--- src/rtl/button_pulser.sv ---
// Push-button conditioner: synchronizes a raw button, debounces press and release,
// and emits one enable pulse per accepted press plus optional auto-repeat pulses.
//
// state        | meaning
// IDLE         | released, waiting for a pressed sample
// PRESS_WAIT   | counting stable pressed samples before accepting the press
// HELD         | press accepted, waiting out the repeat delay
// REPEAT       | auto-repeating every REPEAT_PERIOD cycles
// RELEASE_WAIT | counting stable released samples; level still high
module button_pulser #(
   parameter int unsigned DEBOUNCE_CYCLES = 4,
   parameter int unsigned REPEAT_DELAY    = 10,
   parameter int unsigned REPEAT_PERIOD   = 3,
   parameter bit          ACTIVE_LOW      = 1'b0
) (
   input  logic clk,
   input  logic rst,
   input  logic btn_in,
   input  logic repeat_en,
   output logic pulse,
   output logic level,
   output logic release_pulse
);

   localparam int unsigned MAX_A   = (DEBOUNCE_CYCLES > REPEAT_DELAY) ? DEBOUNCE_CYCLES : REPEAT_DELAY;
   localparam int unsigned CNT_MAX = (MAX_A > REPEAT_PERIOD) ? MAX_A : REPEAT_PERIOD;
   localparam int unsigned CW      = (CNT_MAX < 2) ? 1 : $clog2(CNT_MAX + 1);

   localparam logic [CW-1:0] DB_LAST  = CW'(DEBOUNCE_CYCLES - 1);
   localparam logic [CW-1:0] RD_LAST  = CW'(REPEAT_DELAY - 1);
   localparam logic [CW-1:0] RP_LAST  = CW'(REPEAT_PERIOD - 1);
   localparam logic [CW-1:0] CNT_ONE  = CW'(1);

   typedef enum logic [2:0] {
      IDLE         = 3'd0,
      PRESS_WAIT   = 3'd1,
      HELD         = 3'd2,
      REPEAT       = 3'd3,
      RELEASE_WAIT = 3'd4
   } state_t;

   state_t        state_q;
   logic [CW-1:0] cnt_q;
   logic          s1_q;
   logic          s2_q;
   logic          pulse_q;
   logic          level_q;
   logic          release_q;
   logic          s;

   // Polarity-normalized synchronized button: 1 means pressed.
   assign s = s2_q ^ ACTIVE_LOW;

   always_ff @(posedge clk) begin
      if (!rst) begin
         state_q   <= IDLE;
         cnt_q     <= '0;
         s1_q      <= ACTIVE_LOW;
         s2_q      <= ACTIVE_LOW;
         pulse_q   <= 1'b0;
         level_q   <= 1'b0;
         release_q <= 1'b0;
      end else begin
         s1_q      <= btn_in;
         s2_q      <= s1_q;
         pulse_q   <= 1'b0;
         release_q <= 1'b0;
         unique case (state_q)
            IDLE: begin
               level_q <= 1'b0;
               if (s) begin
                  state_q <= PRESS_WAIT;
                  cnt_q   <= CNT_ONE;
               end
            end
            PRESS_WAIT: begin
               if (!s) begin
                  state_q <= IDLE;
                  cnt_q   <= '0;
               end else if (cnt_q == DB_LAST) begin
                  state_q <= HELD;
                  pulse_q <= 1'b1;
                  level_q <= 1'b1;
                  cnt_q   <= '0;
               end else begin
                  cnt_q <= cnt_q + 1'b1;
               end
            end
            HELD: begin
               if (!s) begin
                  state_q <= RELEASE_WAIT;
                  cnt_q   <= CNT_ONE;
               end else if (repeat_en && (cnt_q >= RD_LAST)) begin
                  state_q <= REPEAT;
                  pulse_q <= 1'b1;
                  cnt_q   <= '0;
               end else if (cnt_q < RD_LAST) begin
                  cnt_q <= cnt_q + 1'b1;
               end
            end
            REPEAT: begin
               // A release outranks a repeat pulse due in the same cycle.
               if (!s) begin
                  state_q <= RELEASE_WAIT;
                  cnt_q   <= CNT_ONE;
               end else if (!repeat_en) begin
                  state_q <= HELD;
                  cnt_q   <= '0;
               end else if (cnt_q == RP_LAST) begin
                  pulse_q <= 1'b1;
                  cnt_q   <= '0;
               end else begin
                  cnt_q <= cnt_q + 1'b1;
               end
            end
            RELEASE_WAIT: begin
               if (s) begin
                  state_q <= HELD;
                  cnt_q   <= '0;
               end else if (cnt_q == DB_LAST) begin
                  state_q   <= IDLE;
                  level_q   <= 1'b0;
                  release_q <= 1'b1;
                  cnt_q     <= '0;
               end else begin
                  cnt_q <= cnt_q + 1'b1;
               end
            end
            default: begin
               state_q <= IDLE;
               cnt_q   <= '0;
               level_q <= 1'b0;
            end
         endcase
      end
   end

   assign pulse         = pulse_q;
   assign level         = level_q;
   assign release_pulse = release_q;

endmodule
--- config.mk ---
export PLATFORM = ihp-sg13g2
export DESIGN_NAME = button_pulser
export DESIGN_NICKNAME = d
export VERILOG_FILES = /design/src/rtl/button_pulser.sv
export SDC_FILE = /design/constraint.sdc
export NUM_CORES = 1
export LEC_CHECK = 0
export BUFFER_PORTS_ARGS = -buffer_cell sg13g2_buf_2
export CAP_MARGIN = 20
export CELL_PAD_IN_SITES_DETAIL_PLACEMENT = 1
export CELL_PAD_IN_SITES_GLOBAL_PLACEMENT = 2
export CORE_AREA = 18 18 81 84
export DETAILED_ROUTE_END_ITERATION = 16
export DIE_AREA = 0 0 99 102
export PLACE_DENSITY = 0.85
export SLEW_MARGIN = 20
export SYNTH_ARGS = -nofsm -noshare
export SYNTH_HDL_FRONTEND = slang
export SYNTH_SLANG_ARGS = --single-unit
--- constraint.sdc ---
create_clock -name clk -period 3 [get_ports clk]
set_clock_uncertainty 0.2 [all_clocks]
set_input_delay 0.45 -clock clk [delete_from_list [all_inputs] [get_ports clk]]
set_output_delay 0.45 -clock clk [all_outputs]
set_load 0.005 [all_outputs]
==> results of run 1 <==
==> registers in the layout, indices dropped and copies added, names as in the netlist <==
signal	count
state_q	3
s	1
pulse	1
s1_q	1
cnt_q	4
release_pulse	1
level	1
==> Yosys cell counts (all sizes together) <==
master  count
a21o        1
nor3        6
o21ai      12
nor2        9
and4        1
dfrbpq     12
buf         4
or2         3
a21oi       5
nand3b      1
inv         6
a22oi       2
or3         1
nand3       4
and2        3
nand2       3
nand2b      8
or4         1
xnor2       1
nor2b       7
tiehi       1
a221oi      5
and3        1
nor4        8
==> final timing paths <==
kind | start | endpoint | slack [ps]
max | state_q[0] | cnt_q[1] | 1460
min | s1_q | s | 90
max reg2reg | state_q[0] | cnt_q[1] | 1460
min reg2reg | s1_q | s | 90
==> routing by layer <==
layer   up-vias  track usage, %
Metal1      420               -
Metal4        0               0
Metal5        -               0
Metal3       20            6.47
Metal2      367            12.9
==> per-stage QoR <==
step                worst slack (ps)  total power (W)
floorplan                       1640         0.000237
global placement                1480         0.000243
detailed placement              1440         0.000243
CTS                             1480         0.000297
global route                    1380         0.000305
finish                          1460         0.000295
==> area by class of cell <==
| class | instances | area, um^2 | share of cell area, % |
|---|---|---|---|
| repair buffers | 12 | 98.0 | 5.76 |
| flip-flops and latches | 12 | 588 | 34.5 |
| multi-input cells | 82 | 869 | 51.1 |
| inverters | 6 | 32.7 | 1.92 |
| tie cells | 12 | 87.1 | 5.12 |
| clock buffers | 3 | 27.2 | 1.60 |
==> cell families (layout without fill, tap and decap cells) <==
family | after synthesis | in the layout | synth area share, %
other | 1 | 12 | 0.465
AOI/OAI and AO/OA | 25 | 25 | 17.1
buffers and inverters | 10 | 21 | 6.27
and+or+nand+nor | 56 | 56 | 37.6
DFF | 12 | 12 | 37.6
xor gates and xnor gates | 1 | 1 | 0.929
==> power groups by stage <==
stage / clock [W] / sequential (W) / combinational, W
3_3_place_gp: 0 / 0.000223 / 0.0000194
5_1_grt: 0.0000650 / 0.000218 / 0.0000225
6_report: 0.0000560 / 0.000218 / 0.0000202
3_5_place_dp: 0 / 0.000223 / 0.0000198
4_1_cts: 0.0000593 / 0.000218 / 0.0000198
2_1_floorplan: 0 / 0.000223 / 0.0000145
==> worst register-to-register path: cells and delay by family (launching register included) <==
family        cells  stage delay, ps
simple gates      5             690
buf+inv           2             310
flops             1             200
==> flow_metrics.tcl, run 1 <==
set metrics [dict create \
    outcome "finished, final reports clean" \
    cts_root_buffer "buf_2" \
    p_sw_w 0.0000501 \
    clock_power_share_pct 19.0 \
    cts_resized 0 \
    groute.usage.overall_pct 4.68 \
    peakVddDrop_mv 0.801 \
    cts_made_buffers 3 \
    cp_num_cells 7 \
    cts_setup_buffers 0 \
    area_growth_pct 8.94 \
    nWellTaps 0 \
    cts_hold_buffers 0 \
    design.core.area_um2 4010 \
    setup_viol 0 \
    period_needed_ps 1540 \
    drive_gt1_share_pct 15.0 \
    port-buffer-count 6 \
    power_density_nw_per_um2 173 \
    hpwl_um 2460 \
    grt_pass1_wl_um 5260 \
    hold_violations 0 \
    hold_depth 1 \
    worst_setup_path_end_kind "flip-flop" \
    swShare_pct 17.0 \
    power.internal_w 0.000244 \
    wl_metal3_um 1220 \
    cp.arrival_ps 1390 \
    cpPeakStageDelay_ps 240 \
    reg2regPathDepth 7 \
    drt-metal2-wl_um 1750 \
    hold_path.class "flip-flop to flip-flop" \
    wirelength_um 3100 \
    grt_pass1_vias 845 \
    synth_top_cell_area_share_pct 37.6 \
    postRouteAntennaNets 0 \
    num_io_pins 7 \
    tightest_slew_ps 284 \
    clockBufferDepth 2 \
    htreeDepth 1 \
    drv_fanout 0 \
    grt_max_degree 9 \
    p_seq_share_pct 74.1 \
    synth_area_leaders "dfrbpq_1 38%, o21ai_1 7.0%, a221oi_1 4.6%" \
    antenna_found_initial 0 \
    critPathRequiredTime_ps 2850 \
    clock_latency_ps 180 \
    fmax_mhz 650 \
    combPwrFrac_pct 6.9 \
    ys_seq_area_share_pct 37.6 \
    final_cell_area_um2 1700 \
    syn_area_per_cell_um2 14.9 \
    crit_chain "buf_1 -> buf_1 -> nand2b_1 -> nor4_2 -> or2_2 -> nand3_1 -> nand3_1" \
    period_share_pct 51.3 \
    clk_pin_slew_worst_paths_ps 80 \
    startpoint_type "flip-flop" \
    overflow 0 \
    cts_tree "done" \
    worst-path-buf-inv 2 \
    final.setup.tns_ps 0 \
    rsz0062_at_grt "no" \
    maxCapViolations 0 \
    vias_per_cell 6.35 \
    slew_headroom_pct 88.7 \
    vias 807 \
    fillers 301 \
    yosys_warnings 1 \
    netlist_area_um2 1560 \
    final_util_pct 42.4 \
    crit_fanout 8 \
    crit_path_top_delay_cell "nor4_2" \
    hold_ws_ps 91.4 \
    ys_ff_latch 12 \
    start_util_pct 39.0 \
    slew_viol_final 0 \
    crit_family "simple AND/OR/NAND/NOR gates" \
    dieArea_um2 10100 \
    timing_worst_setup_path_type "flip-flop to flip-flop" \
    drtIter0Drc 79 \
    die_x_um 99 \
    clkSinkCount 12 \
    rows 17 \
    die_h_um 102 \
    syn_inst 105 \
    dr.pass1.iters 4 \
    wl_metal4_um 127 \
    layoutNonFillerInstCount 127 \
    synth_cell_types 31 \
    diodes 0 \
    highest_layer "Metal4" \
    drc 0 \
    dp_cells 124 \
    yosysTopAreaCell "dfrbpq_1" \
    dpl_cell_area_um2 1670 \
    power_leakage_nw 136 \
    nNetsFinal 133 \
    place_congestion 0.436 \
    wl_per_cell_um 24.4 \
    layout_common_cells "12 x o21ai_1, 12 x dfrbpq_1, 12 x tiehi" \
]
Power figures use the tool's default switching activity.
==> inputs of run 2 (changes only) <==
Settings changed: ABC_AREA from default to 1, CORE_AREA 18 18 81 84 to default, CORE_UTILIZATION from default to 33, DIE_AREA 0 0 99 102 to default, PLACE_DENSITY 0.85 to 0.79.
Clock period 3 ns to 1.4 ns, I/O delays scaled along.
==> run 2 against run 1 <==
  * Worst setup slack got worse by 1400 ps
  * Highest routed layer unchanged
  * Via count fell by 3.5%
  * Largest cell class unchanged
  * Sequential cell count is the same
  * Count of clock-buffer cells in the layout did not move
  * Register-to-register slack got worse by 1400 ps
==> flow_metrics.tcl, run 2 <==
set metrics [dict create \
    drive_gt1_share_pct 20.1 \
    cts_made_buffers 3 \
    cp.arrival_ps 1170 \
    drc 0 \
    power_leakage_nw 147 \
    synth_area_leaders "dfrbpq_1 40%, nand2_1 10%, nor2_1 8.9%" \
    wirelength_um 2830 \
    worst_setup_path_end_kind "flip-flop" \
    dr.pass1.iters 4 \
    layoutNonFillerInstCount 144 \
    final_util_pct 40.0 \
    combPwrFrac_pct 19.9 \
    wl_per_cell_um 19.7 \
    regMostFlops "cnt_q" \
    die_x_um 102 \
    peakVddDrop_mv 4.11 \
    timing_worst_setup_path_type "flip-flop to flip-flop" \
    htreeDepth 1 \
    syn_area_per_cell_um2 12.6 \
    period_share_pct 93.5 \
    clk_pin_slew_worst_paths_ps 70 \
    drtIter0Drc 29 \
    layout_common_cells "21 x nand2_1, 17 x nor2_1, 12 x nand3_1, 12 x tiehi" \
    yosysTopAreaCell "dfrbpq_1" \
    netlist_area_um2 1470 \
    nWellTaps 0 \
    ys_seq_area_share_pct 40.1 \
    cts_root_buffer "buf_2" \
    synth_top_cell_area_share_pct 40.1 \
    period_needed_ps 1310 \
    yosys_warnings 1 \
    dieArea_um2 10300 \
    cts_tree "done" \
    nNetsFinal 150 \
    fmax_mhz 764 \
    overflow 0 \
    ys_ff_latch 12 \
    crit_fanout 5 \
    startpoint_type "flip-flop" \
    vias_per_cell 5.41 \
    largest_reg_flops 4 \
    postRouteAntennaNets 0 \
    groute.usage.overall_pct 4.05 \
    num_io_pins 7 \
    clockBufferDepth 2 \
    area_growth_pct 16.1 \
    swShare_pct 25.2 \
    hold_violations 0 \
    critPathRequiredTime_ps 1270 \
    grt_pass1_wl_um 4660 \
    port-buffer-count 6 \
    ys.flop_type "dfrbpq_1" \
    outcome "finished, final reports clean" \
    grt_max_degree 9 \
    maxCapViolations 0 \
    p_sw_w 0.000199 \
    grt_pass1_vias 807 \
    hold_path.class "primary input to flip-flop" \
    clock_latency_ps 180 \
    slew_viol_final 0 \
    setup_viol 0 \
    antenna_found_initial 0 \
    die_h_um 102 \
    syn_inst 116 \
    p_seq_share_pct 64.8 \
    drv_fanout 0 \
    yosysMostFrequentCell "nand2_1" \
    hpwl_um 2320 \
    place_congestion 0.452 \
    vias 779 \
    fillers 341 \
    rows 17 \
    dpl_cell_area_um2 1630 \
    power.internal_w 0.000590 \
    synth_cell_types 21 \
    start_util_pct 34.4 \
    diodes 0 \
    power_density_nw_per_um2 464 \
    tightest_slew_ps 188 \
    clkSinkCount 12 \
    layout_commonest_cell "nand2_1" \
    slew_headroom_pct 92.5 \
    clock_power_share_pct 15.3 \
    largestRegisters "cnt_q: 4 flops, state_q: 3 flops" \
    final_cell_area_um2 1700 \
    yosys-top-cells-count "21 x nand2_1, 18 x nor2_1, 12 x dfrbpq_1, 12 x nand3_1, 10 x inv_1" \
    dp_cells 137 \
    design.core.area_um2 4260 \
]
## run 2: worst max-delay path, stage by stage (launching register included)
cell,delay [ps]
dfrbpq_2,240
inv_4,30
nor2_2,100
nand3_1,170
buf_1,110
nor3_1,80
nor2b_1,100
a21oi_1,110
nor3_2,60
## run 2: stage by stage
step	power [W]	TNS, ps	worst slack (ps)	hold slack (ps)
after CTS	0.000790	0	29.8	50.9
after floorplan	0.000625	0	273	41.2
after global routing	0.000830	-3.76	-3.76	51.2
after global placement	0.000673	0	86.7	55.0
after detailed placement	0.000672	0	63.0	57.7
final	0.000789	0	91.6	52.5
## run 2: cell type report
type / instances / area [um^2] / share of cell area, %
clock buffers: 3 / 27.2 / 1.60
tie cells: 12 / 87.1 / 5.12
flip-flops and latches: 12 / 591 / 34.8
inverters: 16 / 109 / 6.40
repair buffers: 15 / 131 / 7.68
multi-input cells: 86 / 757 / 44.5
## run 2: logic make-up (layout without fill, tap and decap cells)
| kind of cell | count (synthesis) | count (layout) | synth area share, % |
|---|---|---|---|
| simple gates | 68 | 68 | 39.0 |
| compound gates | 17 | 17 | 11.4 |
| buf+inv | 17 | 34 | 8.04 |
| flops | 12 | 12 | 40.1 |
| other cells | 1 | 12 | 0.495 |
| xor+xnor | 1 | 1 | 0.990 |
## run 2: worst paths after layout
| kind | cells after the start | startpoint | slack, ps | endpoint |
|---|---|---|---|---|
| min | 3 | rst | 50 | cnt_q[1] |
| max | 8 | state_q[1] | 90 | cnt_q[2] |
| min reg2reg | 2 | s1_q | 70 | s |
| max reg2reg | 8 | state_q[1] | 90 | cnt_q[2] |
## run 2: layer usage
metal   vias to the layer above  GRT usage, %  wire length [um]
Metal5                        -             0                 0
Metal4                        0             0                54
Metal3                       11          6.06              1200
Metal2                      339          10.8              1580
Metal1                      429             -                 -
## run 2: power groups by stage
| stage | logic (W) | clock network [W] | registers, W |
|---|---|---|---|
| 6_report | 0.000157 | 0.000121 | 0.000512 |
| 5_1_grt | 0.000179 | 0.000139 | 0.000513 |
| 4_1_cts | 0.000153 | 0.000127 | 0.000511 |
| 3_5_place_dp | 0.000151 | 0 | 0.000521 |
| 3_3_place_gp | 0.000152 | 0 | 0.000521 |
| 2_1_floorplan | 0.000110 | 0 | 0.000516 |
## run 2: what timing repair did
item / CTS / global route
hold buffers: 1 / 0
setup buffers: 0 / 3
resized for setup: 0 / 3
endpoints found under the setup margin: 0 / 6
hold endpoints to repair: 1 / 0
==> inputs of run 3 (changes only) <==
Settings changed: ABC_AREA 1 to default, CORE_UTILIZATION 33 to 35.
==> run 3 against run 2 <==
  * Routed wire length up 8.4%
  * Non-clock buffer count up 2
  * Critical path depth down 3
  * Clock power down 6%
  * Sequential cell count unchanged
  * Hold slack worse by 30 ps
  * Sequential power down 8.0%
  * Total power down 20%
  * Cell count down 8.3%
  * Critical endpoint is now cnt_q[3]
  * Largest cell class unchanged
  * Largest power group unchanged
  * Highest routed layer unchanged
==> flow_metrics.tcl, run 3 (synthesis gave the netlist of run 1 again) <==
set metrics [dict create \
    cpPeakStageDelay_ps 280 \
    grt_pass1_vias 824 \
    regArea_um2 593 \
    power_leakage_nw 148 \
    maxCapViolations 0 \
    outcome "finished, final reports clean" \
    slew_headroom_pct 89.1 \
    dp_cells 128 \
    largestRegisters "cnt_q: 4 flops, state_q: 3 flops" \
    cts_setup_buffers 0 \
    largest_reg_flops 4 \
    crit_path_top_delay_cell "nor4_2" \
    hold_violations 0 \
    antenna_found_initial 0 \
    dieArea_um2 10400 \
    vias_per_cell 6.24 \
    wirelength_um 3070 \
    port-buffer-count 6 \
    critPathRequiredTime_ps 1250 \
    htreeDepth 1 \
    cp.arrival_ps 1150 \
    dpl_cell_area_um2 1720 \
    startpoint_type "flip-flop" \
    worst-path-buf-inv 1 \
    drive_gt1_share_pct 18.2 \
    final.setup.tns_ps 0 \
    groute.usage.overall_pct 4.30 \
    tightest_slew_ps 273 \
    die_x_um 102 \
    rows 17 \
    hold_path.class "primary input to flip-flop" \
    start_util_pct 36.7 \
    clk_pin_slew_worst_paths_ps 70 \
    wl_per_cell_um 23.3 \
    layout_common_cells "12 x o21ai_1, 12 x tiehi, 9 x buf_2, 9 x dfrbpq_1, 9 x buf_1" \
    cts_root_buffer "buf_2" \
    path_common_cell "nor4_2" \
    clock_latency_ps 170 \
    clockBufferDepth 2 \
    overflow 0 \
    peakVddDrop_mv 4.48 \
    period_needed_ps 1310 \
    drc 0 \
    fmax_mhz 766 \
    power_density_nw_per_um2 355 \
    nNetsFinal 138 \
    crit_fanout 6 \
    drv_fanout 0 \
    nWellTaps 0 \
    timing_worst_setup_path_type "flip-flop to flip-flop" \
    cts_made_buffers 3 \
    num_io_pins 7 \
    r2r_slack_ps 90 \
    slew_viol_final 0 \
    worst_setup_path_end_kind "flip-flop" \
    design.core.area_um2 4260 \
    multiInputGateArea_um2 873 \
    hpwl_um 2450 \
    crit_family "simple AND/OR/NAND/NOR gates" \
    crit_chain "buf_1 -> nor4_2 -> nor4_2 -> xnor2_1 -> nor3_2" \
    vias 824 \
    rsz0062_at_grt "no" \
    final_cell_area_um2 1770 \
    place_congestion 0.468 \
    die_h_um 102 \
    grt_max_degree 9 \
    period_share_pct 93.2 \
    diodes 0 \
    cts_tree "done" \
    postRouteAntennaNets 0 \
    layoutNonFillerInstCount 132 \
    drtIter0Drc 42 \
    fillers 323 \
    setup_viol 0 \
    area_growth_pct 13.5 \
    dr.pass1.iters 4 \
    grt_pass1_wl_um 5070 \
    regMostFlops "cnt_q" \
    clkSinkCount 12 \
]
==> run 3: cell count changes in the layout (fill, tap and decap cells not counted), sizes merged, moves of 5 or more <==
cell    previous run  this run
nand3             12         4
inv               16         6
a21oi             11         5
nand2b             0         8
o21ai              5        12
a221oi             0         5
nor2              20         9
nor4               0         8
nor2b              2         7
nand2             26         3
==> run 3: final timing paths <==
| kind | start | endpoint | cells past startpoint |
|---|---|---|---|
| min | rst | s1_q | 2 |
| max | state_q[0] | cnt_q[3] | 5 |
| min reg2reg | s1_q | s | 1 |
| max reg2reg | state_q[0] | cnt_q[3] | 5 |
==> run 3: per-layer routing <==
metal   up-vias  track usage (%)  wire length [um]
Metal1      431                -                 -
Metal4        0                0                53
Metal5        -                0                 0
Metal3       11             6.47              1340
Metal2      382             11.4              1680
==> run 3: power by group <==
group / internal [W] / switching [W]
Clock: 0.0000431 / 0.0000711
Sequential: 0.000465 / 0.00000523
Combinational: 0.0000177 / 0.0000269
==> run 3: final cells by class <==
type,count,share of cell area [%]
inverters,6,1.84
tie cells,12,4.91
multi-input cells,82,49.2
flip-flops and latches,12,33.5
repair buffers,17,9.01
clock buffers,3,1.54
==> run 3: stage by stage <==
step / hold WS (ps) / setup WS (ps) / total power [W] / utilization, %
floorplan: 48.6 / 265 / 0.000508 / -
global placement: 51.7 / 107 / 0.000521 / 40.4
detailed placement: 56.7 / 103 / 0.000522 / 40.4
CTS: 23.3 / 68.1 / 0.000637 / 41.4
global route: 15.2 / 8.70 / 0.000657 / 41.6
finish: 22.7 / 94.6 / 0.000630 / 41.6
==> run 3: timing repair <==
action,CTS,global route
hold buffers,1,0
endpoints found under the hold margin,1,0
resized for setup,0,4
endpoints found under the setup margin,0,2
